## src/rtl/combat_controller.sv

```systemverilog
// combat_controller
//   Per-frame game scheduler between the VGA timing and the two player FSMs.
//   It turns frame_end (or a single-step button edge in debug mode) into a
//   one-cycle game_tick enable. After each tick it resolves hitbox-vs-hurtbox
//   overlap for both players, applies damage and hitstun, and runs the round
//   state machine (COUNTDOWN -> FIGHT <-> EVAL -> OVER).
//
// Ports
//   clk, rst            : system clock, synchronous active-high reset
//   frame_end           : one-cycle pulse at the last visible pixel
//   step_mode, step_btn : debug single-step select and debounced button level
//   restart             : one-cycle pulse, only acted on in OVER
//   p{1,2}_hit_*        : attack box corners (inclusive) and live flag
//   p{1,2}_hurt_*       : hurtbox corners (inclusive)
//   game_tick           : one-cycle enable to both players
//   p{1,2}_health       : current health
//   p{1,2}_stun         : stun counter nonzero (combinational)
//   p{1,2}_hit_evt      : one-cycle pulse, that player was hit
//   round_state         : 0=COUNTDOWN 1=FIGHT 2=EVAL 3=OVER
//   winner              : 0=none 1=P1 2=P2 3=draw

module combat_controller #(
  parameter int unsigned HEALTH_MAX       = 100,
  parameter int unsigned DAMAGE           = 10,
  parameter int unsigned HITSTUN_FRAMES   = 15,
  parameter int unsigned COUNTDOWN_FRAMES = 60
) (
  input  logic       clk,
  input  logic       rst,
  input  logic       frame_end,
  input  logic       step_mode,
  input  logic       step_btn,
  input  logic       restart,
  input  logic [9:0] p1_hit_x1,
  input  logic [9:0] p1_hit_x2,
  input  logic [9:0] p1_hit_y1,
  input  logic [9:0] p1_hit_y2,
  input  logic       p1_hit_active,
  input  logic [9:0] p1_hurt_x1,
  input  logic [9:0] p1_hurt_x2,
  input  logic [9:0] p1_hurt_y1,
  input  logic [9:0] p1_hurt_y2,
  input  logic [9:0] p2_hit_x1,
  input  logic [9:0] p2_hit_x2,
  input  logic [9:0] p2_hit_y1,
  input  logic [9:0] p2_hit_y2,
  input  logic       p2_hit_active,
  input  logic [9:0] p2_hurt_x1,
  input  logic [9:0] p2_hurt_x2,
  input  logic [9:0] p2_hurt_y1,
  input  logic [9:0] p2_hurt_y2,
  output logic       game_tick,
  output logic [6:0] p1_health,
  output logic [6:0] p2_health,
  output logic       p1_stun,
  output logic       p2_stun,
  output logic       p1_hit_evt,
  output logic       p2_hit_evt,
  output logic [1:0] round_state,
  output logic [1:0] winner
);

  localparam int STUN_W = $clog2(HITSTUN_FRAMES + 1);
  localparam int CD_W   = $clog2(COUNTDOWN_FRAMES + 1);

  localparam logic [1:0] ST_COUNTDOWN = 2'd0;
  localparam logic [1:0] ST_FIGHT     = 2'd1;
  localparam logic [1:0] ST_EVAL      = 2'd2;
  localparam logic [1:0] ST_OVER      = 2'd3;

  logic [1:0]        state;
  logic [CD_W-1:0]   cd_cnt;
  logic [STUN_W-1:0] p1_stun_cnt;
  logic [STUN_W-1:0] p2_stun_cnt;
  logic              p1_landed;
  logic              p2_landed;
  logic              step_btn_d;
  logic              tick_req;
  logic              p1_lands;
  logic              p2_lands;
  logic [6:0]        p1_health_nxt;
  logic [6:0]        p2_health_nxt;

  // Inclusive axis-aligned box intersection; touching edges count as a hit.
  function automatic logic overlap(
    input logic [9:0] ax1, input logic [9:0] ax2,
    input logic [9:0] ay1, input logic [9:0] ay2,
    input logic [9:0] bx1, input logic [9:0] bx2,
    input logic [9:0] by1, input logic [9:0] by2
  );
    return (ax1 <= bx2) && (bx1 <= ax2) && (ay1 <= by2) && (by1 <= ay2);
  endfunction

  // Health subtraction done at 32 bits so a DAMAGE larger than the health
  // range still clamps cleanly to zero instead of wrapping.
  function automatic logic [6:0] take_damage(input logic [6:0] health);
    logic [31:0] ext;
    ext = {25'd0, health};
    if (ext <= DAMAGE) return 7'd0;
    return 7'(ext - DAMAGE);
  endfunction

  // Tick source: in step mode only the rising edge of the button counts,
  // so holding it down advances the game exactly once.
  assign tick_req = step_mode ? (step_btn & ~step_btn_d) : frame_end;

  // A stunned defender cannot be hit, and an attacker whose latch is set has
  // already connected with the current attack.
  assign p1_lands = p1_hit_active & ~p1_landed & (p2_stun_cnt == '0) &
                    overlap(p1_hit_x1, p1_hit_x2, p1_hit_y1, p1_hit_y2,
                            p2_hurt_x1, p2_hurt_x2, p2_hurt_y1, p2_hurt_y2);
  assign p2_lands = p2_hit_active & ~p2_landed & (p1_stun_cnt == '0) &
                    overlap(p2_hit_x1, p2_hit_x2, p2_hit_y1, p2_hit_y2,
                            p1_hurt_x1, p1_hurt_x2, p1_hurt_y1, p1_hurt_y2);

  assign p1_health_nxt = p2_lands ? take_damage(p1_health) : p1_health;
  assign p2_health_nxt = p1_lands ? take_damage(p2_health) : p2_health;

  assign p1_stun     = (p1_stun_cnt != '0);
  assign p2_stun     = (p2_stun_cnt != '0);
  assign round_state = state;

  // Round state machine plus all registered outputs. Pulse outputs default
  // low every cycle; in FIGHT the tick is issued one cycle after the request
  // and the following cycle moves to EVAL, so requests landing in the tick
  // or EVAL cycle are simply not looked at.
  always_ff @(posedge clk) begin
    if (rst) begin
      state       <= ST_COUNTDOWN;
      cd_cnt      <= CD_W'(COUNTDOWN_FRAMES);
      p1_health   <= 7'(HEALTH_MAX);
      p2_health   <= 7'(HEALTH_MAX);
      p1_stun_cnt <= '0;
      p2_stun_cnt <= '0;
      p1_landed   <= 1'b0;
      p2_landed   <= 1'b0;
      winner      <= 2'd0;
      game_tick   <= 1'b0;
      p1_hit_evt  <= 1'b0;
      p2_hit_evt  <= 1'b0;
      step_btn_d  <= 1'b0;
    end else begin
      step_btn_d <= step_btn;
      game_tick  <= 1'b0;
      p1_hit_evt <= 1'b0;
      p2_hit_evt <= 1'b0;

      case (state)
        ST_COUNTDOWN: begin
          if (tick_req) begin
            cd_cnt <= cd_cnt - CD_W'(1);
            if (cd_cnt == CD_W'(1)) state <= ST_FIGHT;
          end
        end

        ST_FIGHT: begin
          if (game_tick) begin
            state <= ST_EVAL;
            if (p1_stun_cnt != '0) p1_stun_cnt <= p1_stun_cnt - STUN_W'(1);
            if (p2_stun_cnt != '0) p2_stun_cnt <= p2_stun_cnt - STUN_W'(1);
          end else if (tick_req) begin
            game_tick <= 1'b1;
          end
        end

        ST_EVAL: begin
          if (!p1_hit_active)  p1_landed <= 1'b0;
          else if (p1_lands)   p1_landed <= 1'b1;
          if (!p2_hit_active)  p2_landed <= 1'b0;
          else if (p2_lands)   p2_landed <= 1'b1;

          if (p1_lands) begin
            p2_stun_cnt <= STUN_W'(HITSTUN_FRAMES);
            p2_hit_evt  <= 1'b1;
          end
          if (p2_lands) begin
            p1_stun_cnt <= STUN_W'(HITSTUN_FRAMES);
            p1_hit_evt  <= 1'b1;
          end

          p1_health <= p1_health_nxt;
          p2_health <= p2_health_nxt;

          if (p1_health_nxt == 7'd0 && p2_health_nxt == 7'd0) begin
            state  <= ST_OVER;
            winner <= 2'd3;
          end else if (p1_health_nxt == 7'd0) begin
            state  <= ST_OVER;
            winner <= 2'd2;
          end else if (p2_health_nxt == 7'd0) begin
            state  <= ST_OVER;
            winner <= 2'd1;
          end else begin
            state <= ST_FIGHT;
          end
        end

        default: begin
          if (restart) begin
            state       <= ST_COUNTDOWN;
            cd_cnt      <= CD_W'(COUNTDOWN_FRAMES);
            p1_health   <= 7'(HEALTH_MAX);
            p2_health   <= 7'(HEALTH_MAX);
            p1_stun_cnt <= '0;
            p2_stun_cnt <= '0;
            p1_landed   <= 1'b0;
            p2_landed   <= 1'b0;
            winner      <= 2'd0;
          end
        end
      endcase
    end
  end

endmodule
```

## config.mk

```make
export PLATFORM = ihp-sg13g2
export DESIGN_NAME = combat_controller
export DESIGN_NICKNAME = d
export VERILOG_FILES = /design/src/rtl/combat_controller.sv
export SDC_FILE = /design/constraint.sdc
export NUM_CORES = 1
export LEC_CHECK = 0
export ABC_CLOCK_PERIOD_IN_PS = 2400
export BUFFER_PORTS_ARGS = -buffer_cell sg13g2_buf_2
export CAP_MARGIN = 0
export CORE_ASPECT_RATIO = 1.75
export CORE_MARGIN = 20
export CORE_UTILIZATION = 56
export CTS_BUF_LIST = sg13g2_buf_4 sg13g2_buf_8
export DETAILED_ROUTE_END_ITERATION = 16
export GPL_TIMING_DRIVEN = 0
export PLACE_DENSITY = 0.9
export SETUP_SLACK_MARGIN = 0.05
export SYNTH_ARGS = -nofsm -noshare
export SYNTH_HDL_FRONTEND = slang
export SYNTH_SLANG_ARGS = --single-unit
```

## constraint.sdc

```tcl
create_clock -name clk -period 2.4 [get_ports clk]
set_input_delay 0.48 -clock clk [delete_from_list [all_inputs] [get_ports clk]]
set_output_delay 0.48 -clock clk [all_outputs]
set_load 0.02 [all_outputs]
```

## ihp-sg13g2_excerpts/config.mk

```make
# Some lines of ihp-sg13g2/config.mk
# The design's config.mk overrides what is set with ?=.
export DONT_USE_CELLS += \
sg13g2_lgcp_1 \
sg13g2_sighold \
sg13g2_slgcp_1 \
sg13g2_dfrbp_2
export IO_PLACER_V ?= Metal2
export IO_PLACER_H ?= Metal3
export CORE_MARGIN ?= 17.5
export PLACE_DENSITY ?= 0.65
export MIN_ROUTING_LAYER    ?= Metal2
export MAX_ROUTING_LAYER    ?= Metal5
```

## ihp-sg13g2_excerpts/tech.lef

```lef
# Some lines of ihp-sg13g2/lef/sg13g2_tech.lef
LAYER Metal2
  TYPE ROUTING ;
  DIRECTION VERTICAL ;
  PITCH 0.48 ;
  WIDTH 0.20 ;
END Metal2
LAYER Metal3
  TYPE ROUTING ;
  DIRECTION HORIZONTAL ;
  PITCH 0.42 ;
  WIDTH 0.20 ;
END Metal3
LAYER Metal4
  TYPE ROUTING ;
  DIRECTION VERTICAL ;
  PITCH 0.48 ;
  WIDTH 0.20 ;
END Metal4
LAYER Metal5
  TYPE ROUTING ;
  DIRECTION HORIZONTAL ;
  PITCH 0.42 ;
  WIDTH 0.20 ;
END Metal5
# Some lines of ihp-sg13g2/lef/sg13g2_stdcell.lef
SITE CoreSite
  CLASS CORE ;
  SIZE 0.48 BY 3.78 ;
END CoreSite
```

## ihp-sg13g2_excerpts/setRC.tcl

```tcl
# Some lines of ihp-sg13g2/setRC.tcl
# Resistance in kohm and capacitance in pF, per um of wire. Final timing uses extracted values instead.
set_layer_rc -layer Metal2 -resistance 2.53519E-03 -capacitance 1.69121E-04
set_layer_rc -layer Metal3 -resistance 1.54329E-03 -capacitance 1.82832E-04
set_layer_rc -layer Metal4 -resistance 6.31424E-04 -capacitance 1.66454E-04
set_layer_rc -layer Metal5 -resistance 6.84051E-04 -capacitance 8.57431E-05
set_wire_rc -signal -resistance 2.07259E-03 -capacitance 1.73072E-04
set_wire_rc -clock -resistance 2.48603E-03 -capacitance 1.44812E-04
```

## ihp-sg13g2_excerpts/cells.lib

```liberty
/* An excerpt, not the whole library; the values are those that the flow read. Cells: for some kinds
   of gate, the type with the most instances after synthesis (run 1). Some cells of the worst setup
   path after synthesis (run 1) are included. Delay tables are given for some arcs of that path.
   Where several tables fit an arc's edges, the slowest sets its delay; tables that set no delay on
   this path are left out. The other tables are samples, cut to their first index points. Everything
   else is left out. */
/* ihp-sg13g2/lib/sg13g2_stdcell_typ_1p20V_25C.lib */
library (sg13g2_stdcell_typ_1p20V_25C) {
  delay_model : table_lookup;
  capacitive_load_unit (1,pf);
  leakage_power_unit : "1pW";
  time_unit : "1ns";
  voltage_unit : "1V";
  input_threshold_pct_fall : 50;
  input_threshold_pct_rise : 50;
  nom_temperature : 25;
  nom_voltage : 1.2;
  output_threshold_pct_fall : 50;
  output_threshold_pct_rise : 50;
  slew_lower_threshold_pct_fall : 20;
  slew_lower_threshold_pct_rise : 20;
  slew_upper_threshold_pct_fall : 80;
  slew_upper_threshold_pct_rise : 80;
  operating_conditions (sg13g2_stdcell_typ_1p20V_25C) {
    process : 1;
    temperature : 25;
    voltage : 1.2;
  }
  power_lut_template (POWER_7x7ds1) {
    variable_1 : input_transition_time;
    variable_2 : total_output_net_capacitance;
  }
  lu_table_template (TIMING_DELAY_7x7ds1) {
    variable_1 : input_net_transition;
    variable_2 : total_output_net_capacitance;
  }
  cell (sg13g2_inv_1) {
    area : 5.4432;
    cell_leakage_power : 63.0032;
    pin (Y) {
      direction : "output";
      function : "!(A)";
    }
    pin (A) {
      direction : "input";
      capacitance : 0.00286745;
    }
  }
  cell (sg13g2_mux2_2) {
    area : 19.9584;
    pin (X) {
      direction : "output";
      function : "(!S*A0)+(S*A1)";
      timing () {
        related_pin : "S";
        timing_sense : negative_unate;
        timing_type : combinational;
        when : "(A0 * !A1)";
        cell_fall (TIMING_DELAY_7x7ds1) {
          index_1 ("0.0186, 0.0966, 0.174, 0.3294, 0.6408, 1.263, 2.5074");
          index_2 ("0.001, 0.0468, 0.078, 0.1296, 0.216, 0.36, 0.6");
          values ( \
            "0.15996, 0.238554, 0.27659, 0.335951, 0.43254, 0.592519, 0.858846", \
            "0.193317, 0.272163, 0.310003, 0.369416, 0.466192, 0.626262, 0.892759", \
            "0.214624, 0.293276, 0.331283, 0.390525, 0.48729, 0.647503, 0.913652", \
            "0.245266, 0.323874, 0.36169, 0.42102, 0.517797, 0.677954, 0.944068", \
            "0.28999, 0.36845, 0.406695, 0.465923, 0.56268, 0.722743, 0.98889", \
            "0.352524, 0.431608, 0.469421, 0.528779, 0.62552, 0.785975, 1.05203", \
            "0.437078, 0.517357, 0.555379, 0.61486, 0.71183, 0.872073, 1.13843" \
          );
        }
      }
    }
    pin (A0) {
      direction : "input";
      capacitance : 0.00277208;
    }
    pin (A1) {
      direction : "input";
      capacitance : 0.00287527;
    }
    pin (S) {
      direction : "input";
      capacitance : 0.00504218;
    }
  }
  cell (sg13g2_nand2b_1) {
    area : 9.072;
    cell_leakage_power : 128.618;
    pin (Y) {
      direction : "output";
      function : "!(!A_N*B)";
      internal_power () {
        related_pin : "B";
        rise_power (POWER_7x7ds1) {
          index_1 ("0.0186, 0.0966");
          index_2 ("0.001, 0.0234");
          values ( \
            "0.00203708, 0.00218975", \
            "0.00189283, 0.00205823" \
          );
        }
      }
    }
    pin (A_N) {
      direction : "input";
      capacitance : 0.00224218;
    }
    pin (B) {
      direction : "input";
      capacitance : 0.00302537;
    }
  }
  cell (sg13g2_nor2b_1) {
    area : 9.072;
    cell_leakage_power : 130.258;
    pin (Y) {
      direction : "output";
      function : "!(A+!B_N)";
    }
    pin (A) {
      direction : "input";
      capacitance : 0.00292348;
    }
    pin (B_N) {
      direction : "input";
      capacitance : 0.00226593;
    }
  }
  cell (sg13g2_nor4_2) {
    area : 21.7728;
    pin (Y) {
      direction : "output";
      function : "!(A+B+C+D)";
      timing () {
        related_pin : "D";
        timing_sense : negative_unate;
        timing_type : combinational;
        cell_rise (TIMING_DELAY_7x7ds1) {
          index_1 ("0.0186, 0.0966, 0.174, 0.3294, 0.6408, 1.263, 2.5074");
          index_2 ("0.001, 0.0468, 0.078, 0.1296, 0.216, 0.36, 0.6");
          values ( \
            "0.0622659, 0.339914, 0.524625, 0.829638, 1.33947, 2.18925, 3.60652", \
            "0.0865372, 0.365531, 0.550956, 0.856861, 1.36738, 2.21835, 3.6346", \
            "0.10441, 0.392836, 0.578081, 0.88404, 1.39485, 2.24543, 3.66182", \
            "0.129409, 0.45039, 0.636735, 0.941819, 1.453, 2.30386, 3.72115", \
            "0.166101, 0.55329, 0.753328, 1.06395, 1.57442, 2.42375, 3.84058", \
            "0.220015, 0.705173, 0.942359, 1.28658, 1.81679, 2.66525, 4.07752", \
            "0.301002, 0.919793, 1.21571, 1.63282, 2.23821, 3.14494, 4.57077" \
          );
        }
      }
    }
    pin (A) {
      direction : "input";
      capacitance : 0.00575888;
    }
    pin (B) {
      direction : "input";
      capacitance : 0.00571716;
    }
    pin (C) {
      direction : "input";
      capacitance : 0.00567206;
    }
    pin (D) {
      direction : "input";
      capacitance : 0.00553397;
    }
  }
  cell (sg13g2_o21ai_1) {
    area : 9.072;
    cell_leakage_power : 126.64;
    pin (Y) {
      direction : "output";
      function : "!((A1+A2)*B1)";
      internal_power () {
        related_pin : "B1";
        rise_power (POWER_7x7ds1) {
          index_1 ("0.0186, 0.0966, 0.174");
          index_2 ("0.001, 0.0234");
          values ( \
            "0.00172614, 0.00224959", \
            "0.00156982, 0.00200902", \
            "0.00172095, 0.00186158" \
          );
        }
      }
    }
    pin (A1) {
      direction : "input";
      capacitance : 0.00337155;
    }
    pin (A2) {
      direction : "input";
      capacitance : 0.0033406;
    }
    pin (B1) {
      direction : "input";
      capacitance : 0.00320963;
    }
  }
}
```

# --- The excerpt's cells in the synthesized netlist (run 1) ---
synth_cells_by_type:
  columns: ["cell_type", "n", "total_area_um2"]
  rows:
  - ["o21ai_1", 60, 544.3]
  - ["inv_1", 59, 321.1]
  - ["nand2b_1", 48, 435.5]
  - ["nor2b_1", 43, 390.1]
  - ["nor4_2", 6, 130.6]
  - ["mux2_2", 1, 20.0]
  - ["other types (35)", 363, 5364.8]
  - ["all cells", 580, 7206.5]

# --- Worst setup path after synthesis (run 1), arc by arc ---
# No wires, ideal clock.
synth_launch:
  path_type: "input -> register"
  port_arrival_ns: 0.4800
synth_arcs:
  columns: ["cell_type", "pins", "edge_in_out", "input_transition_ns", "output_load_pF", "arc_delay_ns"]
  rows:
  - ["nand2b_1", "A_N->Y", "rise->rise", 0.0000, 0.0066, 0.0605]
  - ["a221oi_1", "B2->Y", "rise->fall", 0.0387, 0.0030, 0.0661]
  - ["a221oi_1", "B2->Y", "fall->rise", 0.0654, 0.0030, 0.1431]
  - ["a221oi_1", "A2->Y", "rise->fall", 0.1098, 0.0026, 0.0999]
  - ["or4_1", "A->X", "fall->fall", 0.0719, 0.0054, 0.2211]
  - ["nor4_2", "D->Y", "fall->rise", 0.0496, 0.0039, 0.0893]
  - ["buf_4", "A->X", "rise->rise", 0.0996, 0.0320, 0.1394]
  - ["mux2_2", "S->X", "rise->fall", 0.0512, 0.0086, 0.1869]
  - ["a22oi_1", "B2->Y", "fall->rise", 0.0453, 0.0030, 0.0704]
  - ["nor2_1", "B->Y", "rise->fall", 0.0708, 0.0026, 0.0410]
  - ["a21o_1", "B1->X", "fall->fall", 0.0332, 0.0014, 0.0974]
synth_capture:
  arrival_time_ns: 1.6951
  required_ns: 2.2811
  setup_slack_ns: 0.5859

==> results.toml, run 1 <==
[status]
status = "finished, final reports clean"

[die]
pin_count = 191
tap_cells = 0
rows = 38
fp.dieH_um = 190.1
die-area_mm2 = 0.02390
core-area_mm2 = 0.01227
die_x_um = 125.8
initial_core_util = 0.5872

[route]
wl_per_cell_um = 24.11
vias = 4848
drc = 0
wirelength_um = 19860
vias_per_cell = 5.883
drt_iter0_markers = 402
ant_nets = 0
dr.pass1.iters = 5

[power]
combPwrFrac = 0.208
power_density_mw_per_mm2 = 172.9
p_switching_mw = 0.3311
ir_drop_mv = 1.897
power_frac_seq = 0.523
p_int_mw = 1.305
p_sw_frac = 0.2024
p_leak_nw = 238.4
total_power_mw = 1.636
pwr-share-clk = 0.268

[critical_path]
crit_fanout = 8
crit_required_ns = 2.43
r2r_slack_ns = 0.38
worstPathCellList = "buf_2, nor2b_1, a221oi_1, a221oi_1, a221oi_1, or4_1, nor4_2, buf_4, buf_1, mux2_2, a21oi_1, a221oi_1"
startpoint_type = "primary input"
rr_endpoint = "cd_cnt[5]"
critPathKind = "in -> reg"
max_stage_delay_ns = 0.24
r2r-start = "round_state[1]"
slowest_stage = "or4_1"
r2r_cells = 13
arrival_ns = 2.18
worst_setup_path_end_kind = "flip-flop"
critPathMostFrequentCell = "a221oi_1"
crit_path_end = "round_state[1]"
startpoint = "p2_hit_y2[4]"

[cts]
insertion_delay_ns = 0.17
clockBufferDepth = 2
h-tree-depth = 3
cts_setup_buffers = 0
cts-resized-gates = 0
cts_tree = "built"
clock-sinks = 38
cts_root_buffer = "buf_8"
cts_made_buffers = 9
cts_hold_buffers = 0
clk_pin_slew_ns = 0.03

[finish]
final_area_mm2 = 0.009464
syn_to_final_growth_pct = 31.32
n_fill_cell = 573
drive_gt1_frac = 0.2731
instances_no_fill = 824
multiInputGateArea_mm2 = 0.004826
fin_util = 0.7711
num-nets-final = 992
layout_common_cells = "buf_2, inv_1, o21ai_1, nand2b_1, nor2b_1"
seq_area_mm2 = 0.001862
mostFrequentLayoutCell = "buf_2"
num_antenna_cells = 0

[sta]
fin_crit_sh = 0.8980
skew_ns = 0.002283
finalMaxSlewViolations = 0
finalHoldViolations = 0
rsz0062_at_grt = "no"
setup_viol = 0
layout_setup_ws_ns = 0.2448
tightest_slew_ns = 0.2645
tns_ns = 0
holdWs_ns = 0.3023
relSlewSlack = 0.8945
fmax_mhz = 464.0
fanout_violations = 0
post-route-min-period_ns = 2.155

[grt]
grt-busiest-layer = "Metal2"
grtUsageTotal = 0.1123
grt_pass1_wl_um = 30020
antenna_found_initial = 0
use_metal3 = 0.1424
metal4_usage = 0.004298
globalRouteOverflowTotal = 0
grt_pass1_vias = 4467
grt_util_metal2 = 0.3256
grt_max_degree = 9

[flow_run]
maxCapViolCount = 0

[synth]
ys.flop_type = "dfrbpq_1"
synth_cell_types = 41
syn_avg_cell_area_um2 = 12.43
synth_seq_cells = 38
yosysWarnings = 1
netlist_area_mm2 = 0.007207
yosysSeqAreaShare = 0.2583
syn_inst = 580

[placed_design]
dp_cells = 813
gp_congestion = 0.6320
dpl.hpwl_um = 17510
preCtsSetupSlack_ns = 0.07077
port_buffers = 189
postPlaceCellArea_mm2 = 0.009241

[hold_path]
hold_path.class = "reg -> reg"
## metal layers
metal / share of wire / routed length, um
Metal3: 0.37 / 7441
Metal4: 0.071 / 1403
Metal5: 0.0020 / 39
Metal2: 0.55 / 10980
## kinds of logic after synthesis
| kind of cell | Yosys count | synth area share |
|---|---|---|
| DFF | 38 | 0.2583 |
| other | 1 | 0.001007 |
| xor gates and xnor gates | 48 | 0.09668 |
| buffers and inverters | 73 | 0.07100 |
| AOI/OAI and AO/OA | 144 | 0.2087 |
| and+or+nand+nor | 272 | 0.3540 |
| muxes | 4 | 0.01032 |
## power by group through the flow
stage / Combinational, mW / Sequential, mW / Clock, mW
2_1_floorplan: 0.177 / 0.864 / 0
3_3_place_gp: 0.317 / 0.862 / 0
3_5_place_dp: 0.335 / 0.863 / 0
4_1_cts: 0.337 / 0.856 / 0.447
5_1_grt: 0.373 / 0.856 / 0.473
6_report: 0.341 / 0.856 / 0.439
## final cells by class
type / instances / share of cell area
Clock inverter: 2 / 0.001150
Clock buffer: 9 / 0.02243
Timing Repair Buffer: 196 / 0.1865
Tie cell: 38 / 0.02914
Inverter: 61 / 0.03585
Buffer: 12 / 0.01821
Multi-Input combinational cell: 468 / 0.5100
Sequential cell: 38 / 0.1967
## state kept, by name (all words and copies together) (netlist names)
signal,count
cd_cnt,6
game_tick,1
p1_health,7
p1_hit_evt,1
p1_landed,1
p1_stun_cnt,4
p2_health,7
p2_hit_evt,1
p2_landed,1
p2_stun_cnt,4
round_state,2
step_btn_d,1
winner,2
## how the worst min path moves through the flow
stage / start / cells after the start / to / slack (ns)
floorplan: p1_landed / 2 / p1_landed / 0.28
finish: p2_stun_cnt[3] / 2 / p2_stun_cnt[3] / 0.30
global placement: p2_stun_cnt[3] / 2 / p2_stun_cnt[3] / 0.29
CTS: p2_stun_cnt[3] / 2 / p2_stun_cnt[3] / 0.30
detailed placement: p2_stun_cnt[3] / 2 / p2_stun_cnt[3] / 0.30
global route: p2_stun_cnt[3] / 2 / p2_stun_cnt[3] / 0.33
## worst max-delay path, delay by kind of cell
family	cells	cell delay, ns
muxes	1	0.24
and+or+nand+nor	3	0.45
buffers and inverters	3	0.37
AOI/OAI and AO/OA	5	0.64
## Yosys cell counts, types with 2 or more instances
cell type,number,share of area
nand2b_1,48,0.060
a221oi_1,25,0.050
buf_8,2,0.0065
a21o_1,8,0.014
a21oi_2,2,0.0040
a21oi_1,39,0.049
xnor2_1,21,0.042
nor4_2,6,0.018
or4_1,4,0.0081
xor2_1,27,0.054
nand3_1,9,0.011
nand4_1,11,0.017
nand3b_1,8,0.014
nand2b_2,3,0.0060
buf_4,2,0.0040
and4_1,4,0.0081
o21ai_1,60,0.076
nand2_1,40,0.040
nor3_1,27,0.034
nand2_2,4,0.0060
buf_1,7,0.0070
nor4_1,10,0.015
nor2_1,42,0.042
and2_1,7,0.0088
dfrbpq_1,38,0.26
mux2_1,3,0.0076
nor2b_1,43,0.054
a22oi_1,9,0.014
inv_1,59,0.045
Power figures use the tool's default switching activity.
==> inputs of run 2 (changes only) <==
Settings changed: CORE_ASPECT_RATIO 1.75 to 1.5.
==> results.toml, run 2 (synthesis results as in run 1) <==
[critical_path]
crit_buf_inv = 3
cpLargestDelayFamily = "simple AND/OR/NAND/NOR gates"
r2r-start = "round_state[1]"
worst_setup_path_end_kind = "flip-flop"
r2r_slack_ns = 0.40
arrival_ns = 2.17
max_stage_delay_ns = 0.24
crit_required_ns = 2.50
critPathKind = "in -> reg"
slowest_stage = "mux2_2"
r2r_cells = 13
worstPathCellList = "buf_2, xnor2_1, and4_1, nand4_1, o21ai_1, a21oi_1, nor4_2, buf_4, buf_1, mux2_2, a21oi_1, a21o_1"
crit_fanout = 8
critPathMostFrequentCell = "a21oi_1"
startpoint_type = "primary input"
rr_endpoint = "cd_cnt[5]"

[cts]
cts-resized-gates = 0
cts_setup_buffers = 0
cts_hold_buffers = 0
h-tree-depth = 3
clock-sinks = 38
clk_pin_slew_ns = 0.04
cts_root_buffer = "buf_4"
cts_tree = "built"
clockBufferDepth = 2
insertion_delay_ns = 0.22
cts_made_buffers = 9

[grt]
globalRouteOverflowTotal = 0
antenna_found_initial = 0
grt_pass1_wl_um = 29890
grt_max_degree = 9
grtUsageTotal = 0.1123
grt_pass1_vias = 4583

[hold_path]
min_to = "p2_stun_cnt[3]"
holdCritStartpoint = "p2_stun_cnt[3]"
hold_path.class = "reg -> reg"
min_path_cells = 2

[sta]
skew_ns = 0.003360
rsz0062_at_grt = "no"
finalMaxSlewViolations = 0
tightest_slew_ns = 0.2905
finalHoldViolations = 0
relSlewSlack = 0.8842
fin_crit_sh = 0.8598
post-route-min-period_ns = 2.063
setup_viol = 0
fmax_mhz = 484.6
tns_ns = 0
fanout_violations = 0

[flow_run]
maxCapViolCount = 0

[die]
pin_count = 191
die-area_mm2 = 0.02373
die_x_um = 132.6
rows = 36
core-area_mm2 = 0.01254
tap_cells = 0
initial_core_util = 0.5747
fp.dieH_um = 178.9

[power]
ir_drop_mv = 2.238
power_density_mw_per_mm2 = 157.2
total_power_mw = 1.475
p_leak_nw = 258.5

[route]
wirelength_um = 19400
wl_metal2_um = 10250
vias = 4814
ant_nets = 0
wl_metal3_um = 8115
wl_metal4_um = 1016
dr.pass1.iters = 5
wl_per_cell_um = 23.54
drt_iter0_markers = 227
vias_per_cell = 5.842
drc = 0

[finish]
num-nets-final = 992
num_antenna_cells = 0
layout_common_cells = "buf_2, inv_1, o21ai_1, nand2b_1, nor2b_1"
largest_registers = "p1_health: 7 flops, p2_health: 7 flops, cd_cnt: 6 flops"
syn_to_final_growth_pct = 30.19
drive_gt1_frac = 0.2731
mostFrequentLayoutCell = "buf_2"
final_area_mm2 = 0.009382

[placed_design]
postPlaceCellArea_mm2 = 0.009241
gp_congestion = 0.6436
port_buffers = 189
dpl.hpwl_um = 17060

[status]
status = "finished, final reports clean"
## run 2: cell type report
| cell class | instances | area (um2) |
|---|---|---|
| multi-input cells | 468 | 4826 |
| fillers | 588 | 3159 |
| flip-flops and latches | 38 | 1862 |
| repair buffers | 196 | 1765 |
| inverters | 61 | 339.3 |
| tie cells | 38 | 275.8 |
| plain buffers | 12 | 172.4 |
| clock buffers | 9 | 130.6 |
| clock inverters | 2 | 10.89 |
## run 2: routing by layer
metal,track usage,share of wire,up-vias
Metal1,-,-,2485
Metal2,0.3117,0.53,2129
Metal3,0.1580,0.42,198
Metal4,0.0006088,0.052,2
Metal5,0,0.0011,-
## run 2: how the worst max path moves through the flow
stage / startpoint / end / slack [ns] / cells past startpoint
after floorplan: p2_hit_y2[2] / winner[1] / 0.59 / 11
after global placement: p1_hurt_x2[8] / winner[1] / 0.32 / 11
after detailed placement: p1_hurt_x2[8] / winner[1] / 0.11 / 12
after CTS: p1_hurt_x2[8] / winner[1] / 0.33 / 12
after global routing: round_state[1] / cd_cnt[5] / 0.24 / 13
final: p1_hurt_x2[8] / winner[1] / 0.34 / 12
## run 2: tightest hold or removal path: stages, from the launching register on
cell and delay (ns):
dfrbpq_1 0.18, a21oi_1 0.07, nor2_1 0.03
## run 2: power breakdown
group / switching, mW / total [mW] / internal, mW
Combinational: 0.162 / 0.339 / 0.177
Sequential: 0.00628 / 0.854 / 0.847
Clock: 0.142 / 0.282 / 0.140
## run 2: through the flow
step,cells,utilization,hold slack (ns),setup WS (ns)
after global placement,806,0.7328,0.2932,0.3220
after global routing,824,0.7481,0.3197,0.2376
final,824,0.7481,0.3106,0.3366
after detailed placement,813,0.7368,0.3002,0.1139
after CTS,824,0.7481,0.3110,0.3292
after floorplan,617,-,0.2811,0.5859
==> inputs of run 3 (changes only) <==
Settings changed: ABC_AREA set to 1, PLACE_DENSITY 0.9 to 0.89.
==> results.toml, run 3 <==
[cts]
clock-sinks = 38
cts_setup_buffers = 0
h-tree-depth = 3
cts-resized-gates = 0
clockBufferDepth = 2
clk_pin_slew_ns = 0.04
insertion_delay_ns = 0.22
cts_tree = "built"
cts_made_buffers = 9
cts_hold_buffers = 0
cts_root_buffer = "buf_4"

[finish]
num_antenna_cells = 0
syn_to_final_growth_pct = 29.49
largest_registers = "p1_health: 7 flops, p2_health: 7 flops, cd_cnt: 6 flops"
mostFrequentLayoutCell = "buf_2"
num-nets-final = 1144
drive_gt1_frac = 0.2674
layout_common_cells = "buf_2, nand2_1, inv_1, nor2_1, a21oi_1"

[sta]
setup_viol = 0
relSlewSlack = 0.9082
fanout_violations = 0
post-route-min-period_ns = 2.047
finalHoldViolations = 0
skew_ns = 0.005305
finalMaxSlewViolations = 0
fin_crit_sh = 0.8528
rsz0062_at_grt = "no"
tns_ns = 0
tightest_slew_ns = 0.2301
fmax_mhz = 488.6
layout_setup_ws_ns = 0.3533

[route]
vias = 5142
wl_per_cell_um = 19.80
top_layer_used = "Metal4"
wl_metal3_um = 7235
dr.pass1.iters = 4
drt_iter0_markers = 285
vias_per_cell = 5.268
wl_metal2_um = 10750
wirelength_um = 19330
wl_metal4_um = 1343
drc = 0
ant_nets = 0

[synth]
synth_top_area_frac = 0.2505
ys.flop_type = "dfrbpq_1"
yosysSeqAreaShare = 0.2505
syn_avg_cell_area_um2 = 10.18
synth_cell_types = 28
synth_commonest_cells = "nand2_1, inv_1, nor2_1"
yosysWarnings = 1
post-synth-top-count-cell = "nand2_1"
synth_top_area_cell = "dfrbpq_1"
synth_seq_cells = 38
synth_area_leaders = "dfrbpq_1, nand2_1, inv_1, nor2_1, a21oi_1"
syn_inst = 730
netlist_area_mm2 = 0.007432

[power]
p_leak_nw = 244.0
ir_drop_mv = 6.305
power_density_mw_per_mm2 = 152.1

[flow_run]
maxCapViolCount = 0

[critical_path]
crit_buf_inv = 2
critPathMostFrequentCell = "nor2_2"
crit_fanout = 7
startpoint_type = "primary input"
rr_endpoint = "winner[0]"
critPathKind = "in -> reg"
slowest_stage = "nand4_1"
arrival_ns = 2.15
r2r_slack_ns = 0.45
max_stage_delay_ns = 0.21
r2r-start = "p2_stun_cnt[0]"
worstPathCellList = "buf_2, inv_4, nor2_2, a21oi_1, nand2_2, nor2_2, nand4_1, nand2_1, nand3_1, nor2_2, nand4_1, a21oi_1, nor2_2, nand2_2, nand3_1, nand3_1, nor2b_2"
startpoint = "p1_hurt_x1[6]"
r2r_cells = 18
worst_setup_path_end_kind = "flip-flop"
cpLargestDelayFamily = "simple AND/OR/NAND/NOR gates"
path_depth = 17
crit_required_ns = 2.51

[die]
die-area_mm2 = 0.02428
fp.dieH_um = 181.1
rows = 36
die_x_um = 134.1
tap_cells = 0
pin_count = 191
initial_core_util = 0.5835
core-area_mm2 = 0.01274

[grt]
grt_pass1_vias = 4753
grtUsageTotal = 0.1082
grt_max_degree = 9
globalRouteOverflowTotal = 0
grt_pass1_wl_um = 30000
antenna_found_initial = 0

[placed_design]
port_buffers = 190
gp_congestion = 0.6040
preCtsSetupSlack_ns = 0.1490
dpl.hpwl_um = 17260

[hold_path]
hold_path.class = "reg -> reg"
min_to = "p1_landed"
min_path_cells = 2
holdCritStartpoint = "p1_landed"

[status]
status = "finished, final reports clean"
==> run 3: power breakdown <==
part / switching (mW) / internal (mW) / total (mW)
clock network: 0.143 / 0.140 / 0.283
registers: 0.00273 / 0.840 / 0.843
logic: 0.177 / 0.160 / 0.337
==> run 3: worst max-delay path by stage <==
stage	to	slack, ns
6_report	winner[0]	0.35
3_5_place_dp	winner[0]	0.15
3_3_place_gp	winner[0]	0.21
4_1_cts	winner[0]	0.38
5_1_grt	winner[0]	0.18
2_1_floorplan	winner[0]	0.49
==> run 3: logic make-up after synthesis <==
family | share of synthesized area
flops | 0.2505
compound gates | 0.1591
xor+xnor | 0.009767
simple gates | 0.4573
other cells | 0.0009767
buf+inv | 0.1223
==> run 3: tightest hold or removal path: cells and delay by family, from the launching register on <==
family	cells	cell delay [ns]
DFF	1	0.18
AOI/OAI and AO/OA	1	0.05
and+or+nand+nor	1	0.03
==> run 3: final cells by class <==
class,count,area [um2]
Inverter,152,856.4
Tie cell,38,275.8
Clock inverter,2,10.89
Sequential cell,38,1862
Clock buffer,9,130.6
Multi-Input combinational cell,532,4654
Buffer,7,52.62
Timing Repair Buffer,198,1782
Fill cell,658,3114
==> run 3: routing by layer <==
| layer | track usage | vias up |
|---|---|---|
| Metal4 | 0.006088 | 0 |
| Metal3 | 0.1408 | 204 |
| Metal1 | - | 2775 |
| Metal5 | 0 | - |
| Metal2 | 0.3056 | 2163 |
==> run 3: per-stage QoR <==
stage / utilization / instance area, um2 / total power, mW / cells / hold slack [ns]
after global placement: 0.7399 / 9424 / 1.167 / 957 / 0.2752
final: 0.7556 / 9624 / 1.464 / 976 / 0.2867
after CTS: 0.7556 / 9624 / 1.468 / 976 / 0.2924
after detailed placement: 0.7444 / 9482 / 1.186 / 965 / 0.2798
after floorplan: - / 7700 / 1.041 / 767 / 0.2595
after global routing: 0.7556 / 9624 / 1.537 / 976 / 0.3065
